<file path="src/rtl/bin2bcd_seq_if.sv">
// Handshake bundle for bin2bcd_seq: a valid/ready input channel carrying a
// binary value and a valid/ready output channel carrying the BCD result.
interface bin2bcd_seq_if #(
  parameter int BIN_W  = 16,
  parameter int DIGITS = 5
);
  logic                  in_valid;
  logic                  in_ready;
  logic [BIN_W-1:0]      in_data;
  logic                  out_valid;
  logic                  out_ready;
  logic [4*DIGITS-1:0]   out_bcd;
  logic                  out_sign;
  logic                  out_ovf;

  // Producer of values / consumer of results.
  modport master (
    output in_valid, in_data, out_ready,
    input  in_ready, out_valid, out_bcd, out_sign, out_ovf
  );

  // The converter itself.
  modport slave (
    input  in_valid, in_data, out_ready,
    output in_ready, out_valid, out_bcd, out_sign, out_ovf
  );
endinterface

</file>
<file path="src/rtl/bin2bcd_seq.sv">
// Sequential binary-to-BCD converter (double-dabble, one bit per cycle).
// Accepts a value in IDLE, shifts it through the BCD register for BIN_W
// cycles, then presents the result in DONE until the consumer takes it.
// The bit falling off the top digit is collected as a sticky overflow flag,
// so out_bcd always holds the magnitude mod 10^DIGITS as valid BCD.
module bin2bcd_seq #(
  parameter int BIN_W  = 16,
  parameter int DIGITS = 5,
  parameter int SIGNED = 0
) (
  input  logic           clk,
  input  logic           rst_n,
  bin2bcd_seq_if.slave   bus
);

  localparam int CNT_W = $clog2(BIN_W + 1);
  localparam int BCD_W = 4 * DIGITS;

  typedef enum logic [1:0] {IDLE, SHIFT, DONE} state_e;

  state_e             state_q, state_d;
  logic [BIN_W-1:0]   shift_q, shift_d;
  logic [BCD_W-1:0]   bcd_q,   bcd_d;
  logic [CNT_W-1:0]   cnt_q,   cnt_d;
  logic               ovf_q,   ovf_d;
  logic               sign_q,  sign_d;

  logic               in_neg;
  logic [BIN_W-1:0]   in_mag;
  logic [BCD_W-1:0]   bcd_adj;

  // Two's complement negation in BIN_W bits maps the most negative value
  // onto 2^(BIN_W-1), which the unsigned shift register holds exactly.
  assign in_neg = (SIGNED != 0) && bus.in_data[BIN_W-1];
  assign in_mag = in_neg ? ((~bus.in_data) + BIN_W'(1)) : bus.in_data;

  // Add-3 correction, independently per digit (no inter-digit carry).
  for (genvar gi = 0; gi < DIGITS; gi++) begin : g_adj
    assign bcd_adj[4*gi +: 4] = (bcd_q[4*gi +: 4] >= 4'd5)
                              ? bcd_q[4*gi +: 4] + 4'd3
                              : bcd_q[4*gi +: 4];
  end

  // Next-state and datapath update for the IDLE/SHIFT/DONE sequence.
  always_comb begin
    state_d = state_q;
    shift_d = shift_q;
    bcd_d   = bcd_q;
    cnt_d   = cnt_q;
    ovf_d   = ovf_q;
    sign_d  = sign_q;
    case (state_q)
      IDLE: begin
        if (bus.in_valid) begin
          shift_d = in_mag;
          bcd_d   = '0;
          ovf_d   = 1'b0;
          sign_d  = in_neg;
          cnt_d   = CNT_W'(BIN_W);
          state_d = SHIFT;
        end
      end
      SHIFT: begin
        bcd_d   = {bcd_adj[BCD_W-2:0], shift_q[BIN_W-1]};
        shift_d = shift_q << 1;
        ovf_d   = ovf_q | bcd_adj[BCD_W-1];
        cnt_d   = cnt_q - CNT_W'(1);
        if (cnt_q == CNT_W'(1)) begin
          state_d = DONE;
        end
      end
      DONE: begin
        if (bus.out_ready) begin
          state_d = IDLE;
        end
      end
      default: state_d = IDLE;
    endcase
  end

  // State and datapath registers; reset aborts any conversion in flight.
  always_ff @(posedge clk) begin
    if (!rst_n) begin
      state_q <= IDLE;
      shift_q <= '0;
      bcd_q   <= '0;
      cnt_q   <= '0;
      ovf_q   <= 1'b0;
      sign_q  <= 1'b0;
    end else begin
      state_q <= state_d;
      shift_q <= shift_d;
      bcd_q   <= bcd_d;
      cnt_q   <= cnt_d;
      ovf_q   <= ovf_d;
      sign_q  <= sign_d;
    end
  end

  // Handshake outputs are pure decodes of the state register.
  assign bus.in_ready  = (state_q == IDLE);
  assign bus.out_valid = (state_q == DONE);
  assign bus.out_bcd   = bcd_q;
  assign bus.out_ovf   = ovf_q;
  assign bus.out_sign  = (SIGNED != 0) ? sign_q : 1'b0;

endmodule
</file>
<file path="src/flat_wrapper.sv">
// flat-port wrapper written by rule: the top's interface ports become plain ports
module bin2bcd_seq_flat 
#(
  parameter int BIN_W  = 16,
  parameter int DIGITS = 5,
  parameter int SIGNED = 0
)
  (clk, rst_n, bus_in_valid, bus_in_data, bus_out_ready, bus_in_ready, bus_out_valid, bus_out_bcd, bus_out_sign, bus_out_ovf);
  bin2bcd_seq_if #(.BIN_W(BIN_W), .DIGITS(DIGITS)) bus_i ();
  input  logic clk;
  input  logic rst_n;
  input wire logic [$bits(bus_i.in_valid)-1:0] bus_in_valid;
  input wire logic [$bits(bus_i.in_data)-1:0] bus_in_data;
  input wire logic [$bits(bus_i.out_ready)-1:0] bus_out_ready;
  output wire logic [$bits(bus_i.in_ready)-1:0] bus_in_ready;
  output wire logic [$bits(bus_i.out_valid)-1:0] bus_out_valid;
  output wire logic [$bits(bus_i.out_bcd)-1:0] bus_out_bcd;
  output wire logic [$bits(bus_i.out_sign)-1:0] bus_out_sign;
  output wire logic [$bits(bus_i.out_ovf)-1:0] bus_out_ovf;
  assign bus_i.in_valid = bus_in_valid;
  assign bus_i.in_data = bus_in_data;
  assign bus_i.out_ready = bus_out_ready;
  assign bus_in_ready = bus_i.in_ready;
  assign bus_out_valid = bus_i.out_valid;
  assign bus_out_bcd = bus_i.out_bcd;
  assign bus_out_sign = bus_i.out_sign;
  assign bus_out_ovf = bus_i.out_ovf;
  bin2bcd_seq #(.BIN_W(BIN_W), .DIGITS(DIGITS), .SIGNED(SIGNED)) u_core (.clk(clk), .rst_n(rst_n), .bus(bus_i));
endmodule
</file>
<file path="config.mk">
export PLATFORM = asap7
export DESIGN_NAME = bin2bcd_seq_flat
export DESIGN_NICKNAME = d
export VERILOG_FILES = /design/src/rtl/bin2bcd_seq_if.sv /design/src/rtl/bin2bcd_seq.sv /design/src/flat_wrapper.sv
export SDC_FILE = /design/constraint.sdc
export NUM_CORES = 1
export LEC_CHECK = 0
export BUFFER_PORTS_ARGS = -buffer_cell BUFx2_ASAP7_75t_R
export CAP_MARGIN = 20
export CORE_AREA = 1 1 8.6 8.8
export CORNER = TC
export CTS_CLUSTER_DIAMETER = 50
export DETAILED_ROUTE_END_ITERATION = 16
export DIE_AREA = 0 0 9.6 9.8
export PLACE_DENSITY_LB_ADDON = 0.2
export SYNTH_ARGS = -nofsm -noshare
export SYNTH_HDL_FRONTEND = slang
export SYNTH_SLANG_ARGS = --single-unit
export TNS_END_PERCENT = 50
</file>
<file path="constraint.sdc">
# times in ps, capacitances in fF
create_clock -name clk -period 470 [get_ports clk]
set_input_delay 94 -clock clk [delete_from_list [all_inputs] [get_ports clk]]
set_output_delay 94 -clock clk [all_outputs]
set_load 5 [all_outputs]
</file>
==> results of run 1 <==
==> worst min-delay path, stage by stage, from the launching register on <==
cell and delay [ps]:
DFFHQNx1 61, OAI22x1 11, AND2x2 18
==> area by class of cell <==
type / instances / area share (%)
sequential: 44 / 34.0
timing repair buffer: 44 / 8.59
multi-input combinational: 169 / 45.7
tie: 1 / 0.116
clock buffer: 8 / 1.66
inverter: 47 / 5.57
tap: 56 / 4.33
==> Yosys cell counts (all sizes together) (2+ instances only) <==
cell type	number	share of area (%)
AND2	7	1.8
AND3	18	5.0
AND4	12	3.7
AO21	36	9.4
AO32	16	5.6
AOI21	2	0.69
BUF	16	4.2
DFFHQN	44	38
INV	47	6.2
NAND2	22	5.9
NOR2	6	1.6
OA21	15	4.6
OA211	22	7.6
OR3	2	0.52
XNOR2	6	2.9
==> routing by layer <==
layer  part of all wire [%]  wire, um  up-vias  GRT usage, %
M1                        -         -     1034             -
M2                       37       218     1328          18.8
M3                       46       272      183          14.9
M4                       13        79       37          3.36
M5                      4.0        24        0          2.90
M6                        0         0        0             0
M7                        0         0        -             0
==> worst max path at each step <==
| stage | endpoint | cells past startpoint |
|---|---|---|
| 3_5_place_dp | u_core.shift_q[6] | 4 |
| 6_report | bus_in_ready | 3 |
| 2_1_floorplan | bus_out_valid | 3 |
| 5_1_grt | bus_in_ready | 3 |
| 4_1_cts | bus_in_ready | 3 |
| 3_3_place_gp | u_core.shift_q[7] | 4 |
==> per-stage QoR <==
stage | total power, uW | setup WS [ps] | instance area (um2)
detailed placement | 172 | 143 | 37.1
finish | 220 | 96.7 | 37.7
CTS | 221 | 93.9 | 37.7
floorplan | 168 | 240 | 33.6
global placement | 172 | 146 | 37.1
global route | 226 | 85.5 | 37.7
==> power by group <==
part           internal (uW)  total, uW  switching, uW  leakage [uW]
logic                   20.7       42.0           21.2        0.0241
clock network           18.9       53.0           34.2      0.000614
registers                119        125           6.00       0.00979
total                    158        220           61.4        0.0345
==> logic make-up (layout without fill, tap and decap cells) <==
family,count (synthesis),in the layout,share of synthesized area [%]
DFF,44,44,38.2
AOI/OAI and AO/OA,95,95,29.5
buffers and inverters,63,99,10.5
other,1,1,0.130
and+or+nand+nor,68,68,18.9
xor gates and xnor gates,6,6,2.86
==> sequential cells by signal, summed over array words and instances (netlist names) <==
name	cells
u_core.shift_q	16
u_core.state_q	2
u_core.bus.out_ovf	1
u_core.cnt_q	5
u_core.bus.out_bcd	20
==> qor.yml, run 1 <==
overflow: 0
drt_wl_total_um: 595
rsz0062_at_grt: "false"
crit_path_start: "u_core.state_q[1]"
cts_root_buf: "BUFx2"
setup-violations-final: 0
min_path_type: "reg -> reg"
r2r_start: "u_core.state_q[1]"
cts_buffers: 5
cpPeakStageDelay_ps: 114
ys_seq_elements: 44
wire_per_inst_um: 1.61
crit_path_end_kind: "primary output"
critPathBufInv: 2
reg2regPathDepth: 4
drive_above_1_share_pct: 33.9
dr.pass1.iters: 4
mostFrequentLayoutCells: "BUFx2, INVx1, DFFHQNx1"
min_to: "u_core.bus.out_bcd[0]"
routabilityCongestion: 0.513
cp_slowest_cell: "DFFHQNx1"
ys_async_sr_fraction_pct: 0
layout_commonest_cell: "BUFx2"
skew_ps: 5.02
drtAntennaViolNets: 0
clk_pin_slew_ps: 38
cts_tree: "done"
grt_max_degree: 42
dieArea_um2: 94.1
period_share_pct: 79.4
clk_path_buf_depth: 2
dpl.hpwl_um: 426
setup_tns_ps: 0
worstPathRequired_ps: 376
die_w_um: 9.60
crit_path_start_kind: "register"
crit_fanout: 19
hold_path_depth: 2
drc: 0
fillers: 341
synth.avg_cell_area_um2: 0.121
synth_ff_type: "DFFHQNx1"
grt_pass1_wl_um: 1000
syn_inst: 277
r2r_slack_ps: 138
path_delay_family: "flip-flops"
tightest_slew_ps: 146
slew_headroom_pct: 54.3
p_per_area_nw_per_um2: 5830
regArea_um2: 12.8
yosys_warnings: 1
finalMaxSlewViolations: 0
antenna_cells: 0
cts_num_sinks: 44
cts_setup_buffers: 0
initial_core_util_pct: 58.8
max_freq_ghz: 2.68
finalNonFillerCells: 369
netlist_area_um2: 33.6
cap_viol_max_count: 0
cp.arrival_ps: 279
hp-start: "u_core.shift_q[15]"
placed_cells: 361
post_cts_resized: 0
crit_chain: "BUFx3, AND2x2, BUFx2"
portBuffers: 42
finalHoldViolations: 0
grt_pass1_vias: 2401
syn_to_final_growth_pct: 12.1
p_leak_uw: 0.0345
pin_count: 44
multi_input_area_um2: 17.2
utilization_pct: 65.9
drtIter0Drc: 56
core_area_um2: 57.2
reg2reg_to: "u_core.shift_q[6]"
worstSkewPairLatency_ps: 54
grtUsageTotal_pct: 8.11
h-tree-depth: 2
crit_type: "reg -> out"
vias: 2582
fp.dieH_um: 9.80
status: "finished clean"
synth_cell_types: 27
vdd_drop_max_mv: 1.58
ctsHoldBuffers: 0
hold_ws_ps: 64.6
synth_fp_nets: 297
row_count: 28
yosysSeqAreaShare_pct: 38.2
fin_crit_ps: 373
avgViaCountPerCell: 7.00
fin_nets: 332
(Power assumes the default switching activity.)
==> run 2, diff against run 1 <==
--- a/config.mk
+++ b/config.mk
@@ -7,11 +7,11 @@
 export LEC_CHECK = 0
 export BUFFER_PORTS_ARGS = -buffer_cell BUFx2_ASAP7_75t_R
 export CAP_MARGIN = 20
-export CORE_AREA = 1 1 8.6 8.8
+export CORE_AREA = 1 1 8.8 9
 export CORNER = TC
 export CTS_CLUSTER_DIAMETER = 50
 export DETAILED_ROUTE_END_ITERATION = 16
-export DIE_AREA = 0 0 9.6 9.8
+export DIE_AREA = 0 0 9.8 10
 export PLACE_DENSITY_LB_ADDON = 0.2
 export SYNTH_ARGS = -nofsm -noshare
 export SYNTH_HDL_FRONTEND = slang
==> constraint.sdc (replaced) <==
# times in ps, capacitances in fF
create_clock -name clk -period 390 [get_ports clk]
set_input_delay 78 -clock clk [delete_from_list [all_inputs] [get_ports clk]]
set_output_delay 78 -clock clk [all_outputs]
set_load 5 [all_outputs]
==> qor.yml, run 2 (synthesized netlist as in run 1, its figures left out) <==
drc: 0  # unchanged
avgViaCountPerCell: 6.86  # was 7.00
layout_commonest_cell: "BUFx2"  # unchanged
finalMaxSlewViolations: 0  # unchanged
cts_root_buf: "BUFx2"  # unchanged
wire_per_inst_um: 1.64  # was 1.61 um
drtAntennaViolNets: 0  # unchanged
fillers: 364  # was 341
crit_end: "bus_in_ready"  # unchanged
finalHoldViolations: 0  # unchanged
overflow: 0  # unchanged
r2r_slack_ps: 111  # was 138 ps
wl_m4_um: 39  # was 79 um
hp-start: "bus_out_ready"  # was u_core.shift_q[15]
fin_nets: 333  # was 332
drive_above_1_share_pct: 33.9  # unchanged
path_delay_family: "flip-flops"  # unchanged
grt_pass1_wl_um: 1010  # was 1000 um
largest_reg_flops: 20  # unchanged
max_freq_ghz: 2.88
m3_length_um: 303  # was 272 um
cts_setup_buffers: 0  # unchanged
grt_pass1_vias: 2407  # was 2,401
regArea_um2: 12.8  # unchanged
dieArea_um2: 98.0  # was 94.1 um2
cp_slowest_cell: "DFFHQNx1"  # unchanged
worstSkewPairLatency_ps: 56  # was 54 ps
crit_chain: "BUFx3, AND2x2, BUFx2"  # unchanged
crit_path_start_kind: "register"  # unchanged
critPathBufInv: 2  # unchanged
dr.pass1.iters: 4  # unchanged
min_path_type: "in -> reg"  # was reg -> reg
portBuffers: 42  # unchanged
clkPwrFrac_pct: 22.7  # was 24.1%
p_per_area_nw_per_um2: 6900  # was 5830 nW/um2
crit_path_start: "u_core.state_q[1]"  # unchanged
hold_path_depth: 4  # was 2
dpl.hpwl_um: 429  # was 426 um
core_area_um2: 60.5  # was 57.2 um2
status: "finished clean"  # unchanged
drtIter0Drc: 75  # was 56
r2r_start: "u_core.state_q[0]"  # was u_core.state_q[1]
grt_max_degree: 42  # unchanged
crit_fanout: 20  # was 19
cts_tree: "done"  # unchanged
post_cts_resized: 0  # unchanged
cts_buffers: 5  # unchanged
reg2reg_to: "u_core.bus.out_bcd[2]"  # was u_core.shift_q[6]
die_w_um: 9.80  # was 9.60 um
setup_ws_ps: 42.4  # was 96.7 ps
p_leak_uw: 0.0345  # about the same
h-tree-depth: 2  # unchanged
cap_viol_max_count: 0  # unchanged
row_count: 29  # was 28
p_total_uw: 260  # was 220 uW
placed_cells: 364  # was 361
setup_tns_ps: 0  # unchanged
setup-violations-final: 0  # unchanged
cp.arrival_ps: 270  # was 279 ps
skew_ps: 6.07  # was 5.02 ps
mostFrequentLayoutCells: "BUFx2, INVx1, DFFHQNx1"  # unchanged
antenna_cells: 0  # unchanged
cp.depth: 3  # unchanged
crit_path_end_kind: "primary output"  # unchanged
vdd_drop_max_mv: 1.86  # was 1.58 mV
worstPathRequired_ps: 312  # was 376 ps
period_share_pct: 89.1
slew_headroom_pct: 59.5  # was 54.3%
drt_wl_total_um: 609  # was 595 um
rsz0062_at_grt: "false"  # unchanged
pin_count: 44  # unchanged
routabilityCongestion: 0.533  # was 0.513
ctsHoldBuffers: 0  # unchanged
cts_num_sinks: 44  # unchanged
swShare_pct: 29.4  # was 27.9%
vias: 2544  # was 2,582
clk_path_buf_depth: 2  # unchanged
intPower_uw: 184  # was 158 uW
tightest_slew_ps: 129  # was 146 ps
cpPeakStageDelay_ps: 99  # was 114 ps
wl_m2_um: 244  # was 218 um
multi_input_area_um2: 17.2  # unchanged
grtUsageTotal_pct: 7.77  # was 8.11%
crit_type: "reg -> out"  # unchanged
reg2regPathDepth: 5  # was 4
p_switching_uw: 76.6  # was 61.4 uW
finalNonFillerCells: 371  # was 369
seq_power_share_pct: 57.6  # was 56.8%
fin_crit_ps: 348
post-place-ws_ps: 113  # was 143 ps
p_comb_share_pct: 19.7  # was 19.1%
syn_to_final_growth_pct: 12.2  # was 12.1%
initial_core_util_pct: 55.6  # was 58.8%
fp.dieH_um: 10  # was 9.80 um
clk_pin_slew_ps: 42  # was 38 ps
==> run 2: cell count changes in the layout (fill, tap and decap cells not counted), sizes merged <==
cell,change
INV,+2
BUF,-2
==> run 2: through the flow <==
stage               utilization, %  cell area [um2]  hold WS, ps
floorplan                        -             33.6         69.6
global placement              61.5             37.2         66.7
detailed placement            61.5             37.2         67.8
CTS                           62.4             37.7         56.0
global route                  62.4             37.7         53.3
finish                        62.4             37.7         56.3
==> run 2: cell type report <==
cell class                 count  share of cell area [%]
clock inverter                 2                   0.387
multi-input combinational    169                    45.7
tie                            1                   0.116
timing repair buffer          45                    8.81
inverter                      47                    5.57
sequential                    44                    34.0
clock buffer                   5                   0.966
tap                           58                    4.48
==> run 2: worst min-delay path: cells and delay by family <==
family / cells / cell delay [ps]
AO/OA/AOI/OAI: 1 / 19
buffers and inverters: 2 / 19
AND/OR/NAND/NOR: 1 / 18
==> run 2: how the worst min path moves through the flow <==
stage	end
detailed placement	u_core.bus.out_ovf
CTS	u_core.state_q[1]
global route	u_core.state_q[1]
finish	u_core.state_q[1]
global placement	u_core.bus.out_ovf
floorplan	u_core.bus.out_bcd[0]
==> run 2: layer usage <==
| layer | GRT usage [%] | part of all wire [%] | vias up |
|---|---|---|---|
| M6 | 0 | 0 | 0 |
| M7 | 0 | 0 | - |
| M1 | - | - | 1035 |
| M5 | 2.58 | 3.6 | 0 |
| M3 | 16.2 | 50 | 114 |
| M4 | 2.47 | 6.4 | 27 |
| M2 | 16.4 | 40 | 1368 |
==> run 2: power by group through the flow <==
| stage | Clock, uW | Sequential, uW | Combinational (uW) |
|---|---|---|---|
| 4_1_cts | 59.4 | 150 | 51.4 |
| 5_1_grt | 62.8 | 151 | 53.8 |
| 2_1_floorplan | 0 | 155 | 46.7 |
| 3_5_place_dp | 0 | 156 | 51.2 |
| 3_3_place_gp | 0 | 156 | 51.0 |
| 6_report | 59.0 | 150 | 51.3 |
==> run 3, diff against run 2 <==
--- a/config.mk
+++ b/config.mk
@@ -5,13 +5,14 @@
 export SDC_FILE = /design/constraint.sdc
 export NUM_CORES = 1
 export LEC_CHECK = 0
+export ABC_AREA = 1
 export BUFFER_PORTS_ARGS = -buffer_cell BUFx2_ASAP7_75t_R
 export CAP_MARGIN = 20
-export CORE_AREA = 1 1 8.8 9
+export CORE_AREA = 1 1 9.4 9.6
 export CORNER = TC
 export CTS_CLUSTER_DIAMETER = 50
 export DETAILED_ROUTE_END_ITERATION = 16
-export DIE_AREA = 0 0 9.8 10
+export DIE_AREA = 0 0 10.4 10.6
 export PLACE_DENSITY_LB_ADDON = 0.2
 export SYNTH_ARGS = -nofsm -noshare
 export SYNTH_HDL_FRONTEND = slang
==> qor.yml, run 3 <==
routabilityCongestion: 0.532  # was 0.533
fin_crit_ps: 294  # was 348 ps
yosys_warnings: 1  # unchanged
layout_commonest_cell: "AOI21x1"  # was BUFx2
crit_path_start_kind: "register"  # unchanged
drtAntennaViolNets: 0  # unchanged
netlist_area_um2: 39.2  # was 33.6 um2
p_total_uw: 269  # was 260 uW
p_per_area_nw_per_um2: 6250  # was 6900 nW/um2
skew_ps: 5.24  # was 6.07 ps
core_area_um2: 70.1  # was 60.5 um2
row_count: 31  # was 29
drc: 0  # unchanged
cp.arrival_ps: 216  # was 270 ps
fin_area_um2: 43.0  # was 37.7 um2
worstSkewPairLatency_ps: 55  # was 56 ps
finalMaxSlewViolations: 0  # unchanged
grt_pass1_wl_um: 1060  # was 1010 um
post_dp_cell_area_um2: 42.5  # was 37.2 um2
crit_path_end_kind: "primary output"  # unchanged
finalNonFillerCells: 414  # was 371
crit_type: "reg -> out"  # unchanged
period_share_pct: 75.4  # was 89.1%
synthTopCellsByArea: "DFFHQNx1, AOI21x1, NAND2x1"  # was DFFHQNx1, AO21x1, OA211x2
grt_max_degree: 41  # was 42
dpl.hpwl_um: 454  # was 429 um
p_leak_uw: 0.0357  # was 0.0345 uW
overflow: 0  # unchanged
grtUsageTotal_pct: 7.21  # was 7.77%
tightest_slew_ps: 148  # was 129 ps
status: "finished clean"  # unchanged
synth_top_area_share_pct: 32.8  # was 38.2%
dieArea_um2: 110  # was 98.0 um2
cts_tree: "done"  # unchanged
ctsHoldBuffers: 0  # unchanged
slew_headroom_pct: 53.6  # was 59.5%
max_freq_ghz: 3.40  # was 2.88 GHz
synth.most_common_cell: "AOI21x1"  # was INVx1
synth_fp_nets: 339  # was 297
clk_path_buf_depth: 2  # unchanged
worstPathRequired_ps: 312  # about the same
wire_per_inst_um: 1.47  # was 1.64 um
initial_core_util_pct: 55.9  # was 55.6%
pin_count: 44  # unchanged
grt_pass1_vias: 2509  # was 2,407
cts_setup_buffers: 0  # unchanged
largest_reg_flops: 20  # unchanged
fillers: 433  # was 364
drtIter0Drc: 51  # was 75
die_w_um: 10.4  # was 9.80 um
cap_viol_max_count: 0  # unchanged
syn_inst: 319  # was 277
vdd_drop_max_mv: 1.66  # was 1.86 mV
synth.avg_cell_area_um2: 0.123  # was 0.121 um2
cts_root_buf: "BUFx2"  # unchanged
drt_wl_total_um: 609  # unchanged
post_cts_resized: 0  # unchanged
min_path_type: "in -> reg"  # unchanged
vias: 2587  # was 2,544
cts_num_sinks: 44  # unchanged
portBuffers: 42  # unchanged
h-tree-depth: 2  # unchanged
syn_to_final_growth_pct: 9.79  # was 12.2%
fin_nets: 372  # was 333
yosysTopAreaCell: "DFFHQNx1"  # unchanged
cts_buffers: 5  # unchanged
setup-violations-final: 0  # unchanged
yosysSeqAreaShare_pct: 32.8  # was 38.2%
clk_pin_slew_ps: 40  # was 42 ps
crit_fanout: 6  # was 20
setup_tns_ps: 0  # unchanged
synth_cell_types: 21  # was 27
finalHoldViolations: 0  # unchanged
synthTopCellsByCount: "AOI21x1, NAND2x1, DFFHQNx1, INVx1, OA21x2"  # was INVx1, DFFHQNx1, AO21x1, OA211x2, NAND2x1
drive_above_1_share_pct: 24.4  # was 33.9%
ys_async_sr_fraction_pct: 0  # unchanged
antenna_cells: 0  # unchanged
dr.pass1.iters: 3  # was 4
synth_ff_type: "DFFHQNx1"  # unchanged
hold_ws_ps: 40.4  # was 56.3 ps
rsz0062_at_grt: "false"  # unchanged
fp.dieH_um: 10.6  # was 10 um
placed_cells: 407  # was 364
mostFrequentLayoutCells: "AOI21x1, NAND2x1, BUFx2"  # was BUFx2, INVx1, DFFHQNx1
avgViaCountPerCell: 6.25  # was 6.86
ys_seq_elements: 44  # unchanged
==> run 3: cell types whose count changed after synthesis, sizes merged, moves of 6 or more <==
| cell | before | now |
|---|---|---|
| OAI21 | 1 | 17 |
| AO32 | 16 | 0 |
| NOR2 | 6 | 21 |
| AO21 | 36 | 16 |
| AND4 | 12 | 0 |
| AND3 | 18 | 0 |
| INV | 47 | 38 |
| NOR3 | 0 | 6 |
| XNOR2 | 6 | 0 |
| AOI21 | 2 | 60 |
| NAND3 | 0 | 6 |
| NAND2 | 22 | 56 |
| OA211 | 22 | 1 |
| OA21 | 15 | 23 |
==> run 3: worst max-delay path, stage by stage, from the launching register on <==
cell and delay [ps]:
DFFHQNx1 76, INVx1 44, BUFx2 40
==> run 3: cells by family after synthesis <==
| kind of cell | synth area share, % |
|---|---|
| flops | 32.8 |
| buf+inv | 9.42 |
| simple gates | 23.4 |
| compound gates | 34.3 |
| other cells | 0.112 |
==> run 3: routing by layer <==
metal  track usage [%]  vias to the layer above  wire [um]
M1                   -                     1102          -
M2                16.3                     1353        246
M3                14.1                       97        299
M4                2.39                       35         40
M5                2.31                        0         21
M6                   0                        0          0
M7                   0                        -          0
==> run 3: final timing paths <==
check / startpoint / endpoint / slack [ps] / depth (start not counted)
setup / recovery: u_core.bus.out_bcd[3] / bus_out_bcd[3] / 96 / 2
hold / removal: rst_n / u_core.cnt_q[1] / 40 / 2
setup reg to reg: u_core.state_q[0] / u_core.shift_q[12] / 115 / 6
hold reg to reg: u_core.shift_q[11] / u_core.shift_q[12] / 64 / 2
==> run 3: final cells by class <==
cell class,count,area [um2],share of cell area (%)
Clock buffer,5,0.365,0.847
Tie cell,1,0.0437,0.102
Multi-Input combinational cell,216,22.6,52.6
Clock inverter,2,0.146,0.339
Tap cell,62,1.81,4.20
Sequential cell,44,12.8,29.8
Inverter,38,1.74,4.03
Timing Repair Buffer,46,3.47,8.07
==> run 3: power by group <==
part	switching, uW	internal, uW	total, uW
registers	5.98	142	148
clock network	42.7	15.3	58.0
logic	38.1	24.5	62.6
==> run 3: through the flow <==
step | setup WS [ps] | util, %
6_report | 95.9 | 61.4
3_5_place_dp | 102 | 60.7
4_1_cts | 94.1 | 61.4
5_1_grt | 85.8 | 61.4
2_1_floorplan | 173 | -
3_3_place_gp | 104 | 60.7
